--- src/rtl/uart_rx_ctrl.sv ---
// UART receive controller: 16x oversampled start/data/stop sequencing,
// LSB-first deserialisation, false-start filtering and framing-error flag.
module uart_rx_ctrl #(
  parameter int unsigned D_BIT   = 8,
  parameter int unsigned SB_TICK = 16
) (
  input  logic             clk,
  input  logic             rst,
  input  logic             s_tick,
  input  logic             rx,
  output logic [D_BIT-1:0] dout,
  output logic             rx_done_tick,
  output logic             frame_err,
  output logic             busy
);

  localparam int unsigned SMAX = (SB_TICK > 16) ? SB_TICK : 16;
  localparam int unsigned SW   = $clog2(SMAX);
  localparam int unsigned NW   = $clog2(D_BIT);

  localparam logic [1:0] IDLE  = 2'd0;
  localparam logic [1:0] START = 2'd1;
  localparam logic [1:0] DATA  = 2'd2;
  localparam logic [1:0] STOP  = 2'd3;

  localparam logic [SW-1:0] S_MID  = SW'(7);
  localparam logic [SW-1:0] S_BIT  = SW'(15);
  localparam logic [SW-1:0] S_STOP = SW'(SB_TICK - 1);
  localparam logic [SW-1:0] S_ONE  = SW'(1);
  localparam logic [NW-1:0] N_LAST = NW'(D_BIT - 1);
  localparam logic [NW-1:0] N_ONE  = NW'(1);

  logic [1:0]       state;
  logic [SW-1:0]    s;
  logic [NW-1:0]    n;
  logic [D_BIT-1:0] b;
  logic             rx_meta;
  logic             rx_s;

  always_ff @(posedge clk or negedge rst) begin
    if (!rst) begin
      rx_meta      <= 1'b1;
      rx_s         <= 1'b1;
      state        <= IDLE;
      s            <= '0;
      n            <= '0;
      b            <= '0;
      dout         <= '0;
      rx_done_tick <= 1'b0;
      frame_err    <= 1'b0;
      busy         <= 1'b0;
    end else begin
      rx_meta      <= rx;
      rx_s         <= rx_meta;
      rx_done_tick <= 1'b0;
      case (state)
        IDLE: begin
          // Edge detection runs every clock, independent of s_tick.
          if (!rx_s) begin
            state <= START;
            s     <= '0;
            busy  <= 1'b1;
          end
        end
        START: begin
          if (s_tick) begin
            if (s == S_MID) begin
              if (!rx_s) begin
                state <= DATA;
                s     <= '0;
                n     <= '0;
              end else begin
                state <= IDLE;
                busy  <= 1'b0;
              end
            end else begin
              s <= s + S_ONE;
            end
          end
        end
        DATA: begin
          if (s_tick) begin
            if (s == S_BIT) begin
              s <= '0;
              b <= {rx_s, b[D_BIT-1:1]};
              if (n == N_LAST) state <= STOP;
              else             n     <= n + N_ONE;
            end else begin
              s <= s + S_ONE;
            end
          end
        end
        STOP: begin
          if (s_tick) begin
            if (s == S_STOP) begin
              state        <= IDLE;
              busy         <= 1'b0;
              dout         <= b;
              frame_err    <= ~rx_s;
              rx_done_tick <= 1'b1;
            end else begin
              s <= s + S_ONE;
            end
          end
        end
        default: begin
          state <= IDLE;
          busy  <= 1'b0;
        end
      endcase
    end
  end

endmodule

--- config.mk ---
export PLATFORM = ihp-sg13g2
export DESIGN_NAME = uart_rx_ctrl
export DESIGN_NICKNAME = d
export VERILOG_FILES = /design/src/rtl/uart_rx_ctrl.sv
export SDC_FILE = /design/constraint.sdc
export NUM_CORES = 1
export LEC_CHECK = 0
export BUFFER_PORTS_ARGS = -buffer_cell sg13g2_buf_2
export CORE_ASPECT_RATIO = 0.6
export CORE_MARGIN = 18
export CORE_UTILIZATION = 30
export DETAILED_ROUTE_END_ITERATION = 16
export HOLD_SLACK_MARGIN = 0.06
export PLACE_DENSITY = 0.55
export SYNTH_ARGS = -nofsm -noshare
export SYNTH_HDL_FRONTEND = slang
export SYNTH_SLANG_ARGS = --single-unit
--- constraint.sdc ---
create_clock -name clk -period 2.45 [get_ports clk]
set_clock_uncertainty 0.05 [all_clocks]
set_input_delay 0.735 -clock clk [delete_from_list [all_inputs] [get_ports clk]]
set_output_delay 0.735 -clock clk [all_outputs]
set_load 0.005 [all_outputs]
# Word-level counts from Yosys, hierarchy flattened

Cells that the tools add are included.

Add/subtract/negate cells: 2
Equal/unequal tests: 18
Multiplexer cells: 35
Bitwise gates (word level): 1
Reductions and logical operators: 9

Operator list:

| kind                                                                  | number |
|---|---|
| 4-bit 2-to-1 mux                                                      | 7 |
| 2-bit != test, second input constant                                  | 12 |
| 2-bit 2-to-1 mux                                                      | 9 |
| 3-bit 2-to-1 mux                                                      | 6 |
| 4-bit one-hot mux with 4 select lines                                 | 1 |
| 7-bit AND reduction                                                   | 2 |
| 1-bit 2-to-1 mux                                                      | 9 |
| 2-bit one-hot mux with 4 select lines                                 | 1 |
| 8-bit AND reduction                                                   | 1 |
| 3-bit one-hot mux with 2 select lines                                 | 1 |
| 3-bit AND reduction                                                   | 2 |
| 4-bit by 1-bit adder with 4-bit output, second input constant         | 1 |
| 2-bit equality test, second input constant                            | 2 |
| 4-bit by 3-bit equality test with 1-bit output, second input constant | 1 |
| 4-bit equality test, second input constant                            | 1 |
| 4-bit AND reduction                                                   | 1 |
| 3-bit by 1-bit adder with 3-bit output, second input constant         | 1 |
| 3-bit equality test, second input constant                            | 1 |
| 1-bit one-hot mux with 3 select lines                                 | 1 |
| 3-bit nonzero test                                                    | 1 |
| 2-bit by 1-bit equality test with 1-bit output, second input constant | 1 |
| 2-bit logical NOT                                                     | 1 |
| 2-bit nonzero test                                                    | 1 |
| 1-bit NOT                                                             | 1 |

Bits in registers: 30
Input bits: 4
Output and inout port bits: 11
Word-level logic and storage cells: 75

# Depth between registers and ports, before layout

Gate-level depths: netlist (run 1).

Word-level depth: 5
Gate-level depth with buffers: 5
Gate-level depth less buffers: 4

# Least setup slack after synthesis (run 1)

OpenSTA, ideal clock, no wires.

Path type: input-to-reg
From: input s_tick
To: register frame_err
Library setup time: 0.122 ns
Arrival: 1.433 ns
Data required time: 2.278 ns
Setup slack: 0.845 ns
Cell stages on the path: 5
Buffers on the path: 1
Path through: and4_2 and2_2 and3_2 buf_8 mux2_1

Longest elaborated chain between the ends: 1

Ends and longest elaborated chain:

| what                                 | RTL line | source |
|---|---|---|
| start, declared                      | 9        | `input logic s_tick,` |
| 3-bit AND reduction (no source line) | -        |  |
| end signal, assigned                 | 99       | `frame_err <= ~rx_s;` |
| end, declared                        | 13       | `output logic frame_err,` |

Every way passes these cells.
A chain may end at the register's enable or synchronous reset.

# Worst setup path after layout (run 1)

From: input s_tick
To: register dout[4]

Longest elaborated chain between the ends: 1

Ends and longest elaborated chain:

| what                                 | RTL line | source |
|---|---|---|
| 3-bit AND reduction (no source line) | -        |  |
| end signal, assigned                 | 48       | `dout <= '0;` |
| end signal, assigned                 | 98       | `dout <= b;` |
| end, declared                        | 11       | `output logic [D_BIT-1:0] dout,` |

Every way passes these cells.

==> results of run 1 <==
## final cells by class
type	instances	area, µm²
clock buffer	9	131
clock inverter	2	10.9
fill	526	5180
inverter	6	32.7
multi-input combinational	79	907
sequential	30	1470
timing repair buffer	25	207
## logic make-up (layout without fill, tap and decap cells)
family,after synthesis,after routing
multiplexers,20,20
AND/OR/NAND/NOR,39,39
flip-flops,30,30
AO/OA/AOI/OAI,20,20
buffers and inverters,12,42
## metal layers
layer / track usage (%) / vias to the layer above / share of wire (%)
Metal5: 0 / - / 0.070
Metal4: 0 / 2 / 0.47
Metal3: 7.13 / 9 / 49
Metal2: 9.32 / 445 / 50
Metal1: - / 505 / -
## sequential cells by signal (all words and copies together) (netlist names)
name,count
rx_s,1
n,3
rx_done_tick,1
b,8
rx_meta,1
s,4
busy,1
dout,8
state,2
frame_err,1
## worst max-delay path, delay by kind of cell
kind,cells,cell delay [ns]
AND/OR/NAND/NOR,3,0.52
buffers and inverters,2,0.31
multiplexers,1,0.21
## power groups by stage
stage	Sequential (W)	Clock (W)	Combinational, W
after floorplan	0.000794	0	0.000165
after global placement	0.000813	0	0.000199
after detailed placement	0.000816	0	0.000209
after CTS	0.000808	0.000263	0.000211
after global routing	0.000816	0.000284	0.000239
final	0.000809	0.000258	0.000213
## cell usage in the layout (no fill, tap or decap)
cell type / n
dfrbpq_1: 30
mux2_1: 20
buf_2: 14
o21ai_1: 12
nor2_1: 11
buf_1: 11
buf_4: 9
inv_1: 8
nand2_1: 5
a21oi_1: 5
nor3_1: 5
nor2b_1: 4
nand2b_1: 3
nor4_1: 2
nand3_1: 2
a221oi_1: 2
and4_2: 1
and2_2: 1
and3_2: 1
nand4_1: 1
and2_1: 1
nand3b_1: 1
and3_1: 1
a22oi_1: 1
## worst min path at each step
stage	depth (start not counted)	to	startpoint	slack (ns)
2_1_floorplan	0	rx_s	rx_meta	0.13
3_3_place_gp	0	rx_s	rx_meta	0.14
3_5_place_dp	0	rx_s	rx_meta	0.14
4_1_cts	0	rx_s	rx_meta	0.15
5_1_grt	0	rx_s	rx_meta	0.15
6_report	0	rx_s	rx_meta	0.15
## through the flow
step / std cells / util, % / worst slack, ns
floorplan: 121 / - / 0.845
global placement: 140 / 33.0 / 0.533
detailed placement: 140 / 33.0 / 0.485
CTS: 151 / 34.8 / 0.720
global route: 151 / 34.8 / 0.677
finish: 151 / 34.8 / 0.727
==> flow_summary.ini, run 1 <==
[run_status]
outcome = complete, no violations

[routing]
antenna_left = 0
route.metal3.wl_mm = 2.11
wl_mm = 4.27
post-route-drc-count = 0
dr_wl_metal4_um = 20
metal2_length_mm = 2.13
drt_iter0_markers = 89
wire_per_inst_um = 28.2
dr_total_vias = 961
via_per_inst = 6.36
dr.pass1.iters = 4

[worst_setup_path]
endpoint_kind = flip-flop
r2r-start = s[0]
start_kind = primary input
rr_worst_depth = 5
r2r_setup_slack_ns = 1.06
r2r_end = dout[4]
critPathMaxStageDelay_ns = 0.23
crit_start = s_tick
crit_slowest_cell = buf_1
worst-path-max-fanout = 8
cp_cell_sequence = buf_2 > and4_2 > and2_2 > and3_2 > buf_1 > mux2_1
worstSetupEndpoint = dout[4]
worst_ep_arrival_time_ns = 1.78
required_ns = 2.50
path_class = primary input to flip-flop

[floorplan]
die_w_um = 153
ioPinCount = 15
die_h_um = 106
taps = 0
core_um2 = 7940
initial_core_util_pct = 31.2
num_rows = 18
die_area_um2 = 16300

[clock_tree]
cts_setup_buffers = 0
clk_latency_ns = 0.22
h-tree-depth = 3
cts_made_buffers = 9
root_buffer = buf_4
cts_hold_buf = 0
cts_sinks = 30
ctsResizeCount = 0
cts_tree = done
clk_pin_slew_ns = 0.04
clock_path_buffers = 2

[pwr]
clockPowerShare_pct = 20.1
swShare_pct = 23.0
power.total_w = 0.00128
ir_worst_vdd_v = 0.00308
p_comb_share_pct = 16.7
switching_power_w = 0.000294
p_per_area_nw_per_um2 = 464
p_seq_share_pct = 63.2
p_leak_nw = 332
intPower_w = 0.000986

[timing]
drv_fanout = 0
hold_viol_final = 0
slew_headroom_pct = 85.0
max_slew.worst_pin.slew_ns = 0.376
maxSlewViolCount = 0
hold_slack_ns = 0.146
max_freq_mhz = 581
setup_violations = 0
post-route-min-period_ns = 1.72
tns_ns = 0
post-route-period-util_pct = 70.3
rsz0062_at_grt = no

[synth]
synth_top_area_share_pct = 59.4
synth_nets = 125
muxShareOfSynthArea_pct = 14.7
synth-simple-area-share_pct = 14.1
syn_area_per_cell_um2 = 20.5
synth_top_cell_by_area = dfrbpq_1
synth_commonest_cells = dfrbpq_1 (30), mux2_1 (20), o21ai_1 (12)
seq_area_frac_synth_pct = 59.4
synth_cell_types = 24
synthTopCellsByArea = dfrbpq_1 (59%), mux2_1 (15%), o21ai_1 (4.4%), nor2_1 (3.2%), a21oi_1 (1.8%)
ys_seq_elements = 30
synth_warnings = 1
synth_most_common_cell = dfrbpq_1
synthCells = 121
synth_comb_area_leader = multiplexers
synth_xor_area_share_pct = 0
synth_area_um2 = 2470
synth_compound_area_share_pct = 7.84
synth-main-ff-cell = dfrbpq_1

[grt]
grt_start_max_net_pins = 9
antenna_found_initial = 0
first_global_vias = 1022
overflow = 0
grt_pass1_wl_mm = 6.80
grtUsageTotal_pct = 4.04

[layout]
n_antenna_cell = 0
design_area_um2 = 2760
final_layout_size_suffix_gt1_share_pct = 17.2
area_growth_pct = 11.4
nNetsFinal = 155

[place]
io_buffers = 14
hpwl_mm = 3.18
gp_congestion = 0.460
placed_area_um2 = 2620

[min_path]
hp-class = flip-flop to flip-flop

[job]
maxCapViolCount = 0
No activity file was read; power rests on OpenSTA's default activity.
==> run 2, diff against run 1 <==
==> constraint.sdc (replaced) <==
create_clock -name clk -period 1.6 [get_ports clk]
set_clock_uncertainty 0.05 [all_clocks]
set_input_delay 0.48 -clock clk [delete_from_list [all_inputs] [get_ports clk]]
set_output_delay 0.48 -clock clk [all_outputs]
set_load 0.005 [all_outputs]
==> flow_summary.ini, run 2 (synthesis results as in run 1) <==
[run_status]
outcome = complete, no violations

[clock_tree]
cts_setup_buffers = 0
cts_sinks = 30
clock_path_buffers = 2
cts_made_buffers = 9
h-tree-depth = 3
ctsResizeCount = 0
clk_pin_slew_ns = 0.04
cts_hold_buf = 0
clk_latency_ns = 0.22
cts_tree = done
root_buffer = buf_4

[routing]
wl_mm = 4.15
drt_iter0_markers = 87
via_per_inst = 6.34
route.metal3.wl_mm = 2.22
antenna_left = 0
dr_wl_metal4_um = 84
metal2_length_mm = 1.85
dr_total_vias = 964
dr.pass1.iters = 4
wire_per_inst_um = 27.3
post-route-drc-count = 0

[timing]
fin_ws_ns = 0.305
hold_viol_final = 0
max_freq_mhz = 772
post-route-min-period_ns = 1.30
rsz0062_at_grt = no
drv_fanout = 0
post-route-period-util_pct = 80.9
setup_violations = 0
hold_slack_ns = 0.151
slew_headroom_pct = 87.6
maxSlewViolCount = 0
max_slew.worst_pin.slew_ns = 0.310
tns_ns = 0

[layout]
ff_latch_area_um2 = 1470
area_growth_pct = 13.1
multi_input_area_um2 = 907
nNetsFinal = 156
design_area_um2 = 2800
fillers = 502
top_regs = b x8, dout x8, s x4
final_layout_size_suffix_gt1_share_pct = 19.1
layout_commonest_cell = dfrbpq_1
layout_common_cells = dfrbpq_1 (30), mux2_1 (20), buf_2 (15), o21ai_1 (12), nor2_1 (11)
n_antenna_cell = 0

[worst_setup_path]
worst_ep_arrival_time_ns = 1.34
required_ns = 1.65
start_kind = primary input
worst-path-max-fanout = 8
endpoint_kind = flip-flop
path_class = primary input to flip-flop

[pwr]
swShare_pct = 23.1
intPower_w = 0.00152
p_comb_share_pct = 17.2
p_leak_nw = 336
ir_worst_vdd_v = 0.00355
p_seq_share_pct = 62.7
switching_power_w = 0.000455
clockPowerShare_pct = 20.1
p_per_area_nw_per_um2 = 705

[grt]
grtUsageTotal_pct = 3.98
overflow = 0
antenna_found_initial = 0
first_global_vias = 1028
grt_pass1_wl_mm = 6.64
grt_start_max_net_pins = 9

[place]
placed_area_um2 = 2660
hpwl_mm = 3.11
gp_congestion = 0.460
io_buffers = 14
dp_slack_ns = 0.0793

[floorplan]
taps = 0
num_rows = 18
die_area_um2 = 16300
core_um2 = 7940
die_h_um = 106
ioPinCount = 15
die_w_um = 153
initial_core_util_pct = 31.2

[job]
maxCapViolCount = 0

[min_path]
hp-class = flip-flop to flip-flop
-- run 2: cell count changes in the layout (fill, tap and decap cells not counted), sizes merged --
cell and delta:
buf +1
-- run 2: worst max-delay path: stages --
cell,delay [ns]
buf_2,0.08
and4_2,0.22
nand2_1,0.12
nor2_1,0.15
buf_8,0.13
mux2_1,0.16
-- run 2: power by group through the flow --
stage / logic (W) / clock network (W) / registers, W
3_3_place_gp: 0.000319 / 0 / 0.00124
4_1_cts: 0.000336 / 0.000407 / 0.00123
2_1_floorplan: 0.000253 / 0 / 0.00122
5_1_grt: 0.000382 / 0.000442 / 0.00125
3_5_place_dp: 0.000333 / 0 / 0.00125
6_report: 0.000340 / 0.000396 / 0.00124
-- run 2: worst paths after layout --
| kind | from | to | slack [ns] | cells after the start |
|---|---|---|---|---|
| min | rx_meta | rx_s | 0.15 | 0 |
| max | s_tick | b[4] | 0.30 | 6 |
| min reg2reg | rx_meta | rx_s | 0.15 | 0 |
| min in group asynchronous | rst | rx_meta | 0.45 | 1 |
| max reg2reg | s[0] | b[4] | 0.39 | 5 |
| max in group asynchronous | rst | b[4] | 0.77 | 2 |
-- run 2: stage by stage --
step / power (W) / std cells / utilization [%]
2_1_floorplan: 0.00147 / 121 / -
3_3_place_gp: 0.00156 / 141 / 33.5
3_5_place_dp: 0.00158 / 141 / 33.5
4_1_cts: 0.00198 / 152 / 35.3
5_1_grt: 0.00207 / 152 / 35.3
6_report: 0.00197 / 152 / 35.3
-- run 2: cell type report --
type	instances	area share [%]
clock buffer	9	4.67
clock inverter	2	0.389
inverter	6	1.17
multi-input combinational	79	32.4
sequential	30	52.5
timing repair buffer	26	8.88
-- run 2: per-layer routing --
metal / global-route usage [%] / share of wire (%)
Metal5: 0 / 0
Metal4: 0 / 2.0
Metal3: 7.37 / 53
Metal2: 8.73 / 45
==> run 3, diff against run 2 <==
--- a/config.mk
+++ b/config.mk
@@ -11,7 +11,7 @@
 export CORE_UTILIZATION = 30
 export DETAILED_ROUTE_END_ITERATION = 16
 export HOLD_SLACK_MARGIN = 0.06
-export PLACE_DENSITY = 0.55
+export PLACE_DENSITY = 0.57
 export SYNTH_ARGS = -nofsm -noshare
 export SYNTH_HDL_FRONTEND = slang
 export SYNTH_SLANG_ARGS = --single-unit
==> constraint.sdc (replaced) <==
create_clock -name clk -period 1.05 [get_ports clk]
set_clock_uncertainty 0.05 [all_clocks]
set_input_delay 0.315 -clock clk [delete_from_list [all_inputs] [get_ports clk]]
set_output_delay 0.315 -clock clk [all_outputs]
set_load 0.005 [all_outputs]
==> flow_summary.ini, run 3 (synthesis results as in run 1) <==
[worst_setup_path]
endpoint_kind = flip-flop
critPathMaxStageDelay_ns = 0.19
crit_start = s[2]
start_kind = flip-flop
crit_slowest_cell = dfrbpq_2
worst-path-max-fanout = 7
worst_ep_arrival_time_ns = 1.13
path_class = flip-flop to flip-flop
r2r-start = s[2]
cp_cell_sequence = and4_2 > and2_2 > and3_2 > buf_8 > mux2_1
required_ns = 1.11

[clock_tree]
cts_tree = done
root_buffer = buf_4
clock_path_buffers = 2
cts_hold_buf = 0
cts_made_buffers = 9
clk_latency_ns = 0.23
cts_sinks = 30
clk_pin_slew_ns = 0.04
h-tree-depth = 3

[timing]
slew_headroom_pct = 93.2
hold_viol_final = 0
rsz0062_at_grt = yes
max_slew.worst_pin.slew_ns = 0.171
max_freq_mhz = 934
post-route-period-util_pct = 102
drv_fanout = 0
post-route-min-period_ns = 1.07
maxSlewViolCount = 0
setup_violations = 9
fin_ws_ns = -0.0210

[floorplan]
die_w_um = 153
die_h_um = 106
num_rows = 18
ioPinCount = 15
die_area_um2 = 16300
initial_core_util_pct = 31.2
taps = 0
core_um2 = 7940

[layout]
top_regs = b x8, dout x8, s x4
finish.utilization_pct = 38.8
final_layout_size_suffix_gt1_share_pct = 30.1
layout_common_cells = buf_2 (25), dfrbpq_1 (24), mux2_1 (20), buf_1 (20), o21ai_1 (12)
layout_commonest_cell = buf_2
nNetsFinal = 180
n_antenna_cell = 0
fillers = 499
area_growth_pct = 24.4

[grt]
grtUsageTotal_pct = 4.32
antenna_found_initial = 0
first_global_vias = 1210
grt_pass1_wl_mm = 7.42
overflow = 0
grt_start_max_net_pins = 9

[place]
io_buffers = 14
hpwl_mm = 3.27
gp_congestion = 0.471
dp_slack_ns = -0.216

[routing]
dr.pass1.iters = 4
wire_per_inst_um = 26.1
wl_mm = 4.59
post-route-drc-count = 0
antenna_left = 0
via_per_inst = 6.28
drt_iter0_markers = 95
dr_total_vias = 1106

[pwr]
ir_worst_vdd_v = 0.00708
power.total_w = 0.00318
p_leak_nw = 320
p_per_area_nw_per_um2 = 1030

[run_status]
outcome = complete, but fails checks
failed_checks = negative setup slack

[min_path]
holdCritStartpoint = rx
hp-class = primary input to flip-flop

[job]
maxCapViolCount = 0
==> run 3: cell count changes in the layout (fill, tap and decap cells not counted) <==
cell	delta
buf_1	+11
buf_2	+10
dfrbpq_1	-6
dfrbpq_2	+6
buf_8	+2
nor2_1	-2
nor2_2	+2
nor4_1	-2
nor4_2	+2
buf_4	+1
nor3_1	-1
nor3_2	+1
==> run 3: where the power goes <==
part	total [W]	internal (W)	switching, W
combinational	0.000693	0.000329	0.000365
sequential	0.00189	0.00178	0.000109
clock	0.000602	0.000318	0.000284
==> run 3: repair_timing <==
| item | 4_1_cts | 5_1_grt |
|---|---|---|
| setup endpoints to repair | 10 | 23 |
| setup buffers | 4 | 6 |
| gates resized for setup | 2 | 17 |
| pin swaps | 1 | 11 |
==> run 3: layout make-up <==
type                            count  area [µm²]  share of cell area, %
Clock buffer                        9         131                   4.24
Clock inverter                      2        10.9                  0.354
Inverter                            6        32.7                   1.06
Multi-Input combinational cell     79         943                   30.6
Sequential cell                    30        1480                   48.1
Timing Repair Buffer               50         481                   15.6
==> run 3: layer usage <==
metal	up-vias	routed length (µm)	global-route usage, %
Metal1	558	-	-
Metal2	515	2210	10.3
Metal3	33	2260	7.39
Metal4	0	126	0
Metal5	-	0	0
==> run 3: stage by stage <==
stage	instances	TNS, ns	hold WS (ns)	instance area, µm²
after global placement	157	-4.09	0.141	2800
final	176	-0.145	0.140	3080
after detailed placement	157	-4.42	0.142	2800
after CTS	172	-0.141	0.137	2980
after global routing	176	-0.852	0.128	3080
after floorplan	121	-1.64	0.134	2490
==> run 3: worst paths after layout <==
path	endpoint	slack, ns	depth (start not counted)
worst min register to register	rx_s	0.15	0
worst min-delay path	rx_meta	0.14	2
worst max register to register	dout[4]	-0.02	5
worst max-delay path	dout[4]	-0.02	5
max in group asynchronous	b[5]	0.46	2
min in group asynchronous	rx_meta	0.28	1
==> run 3: critical path, delay by kind of cell (launching register included) <==
kind | cells | cell delay (ns)
AND/OR/NAND/NOR | 3 | 0.46
flip-flops | 1 | 0.19
multiplexers | 1 | 0.15
buffers and inverters | 1 | 0.10
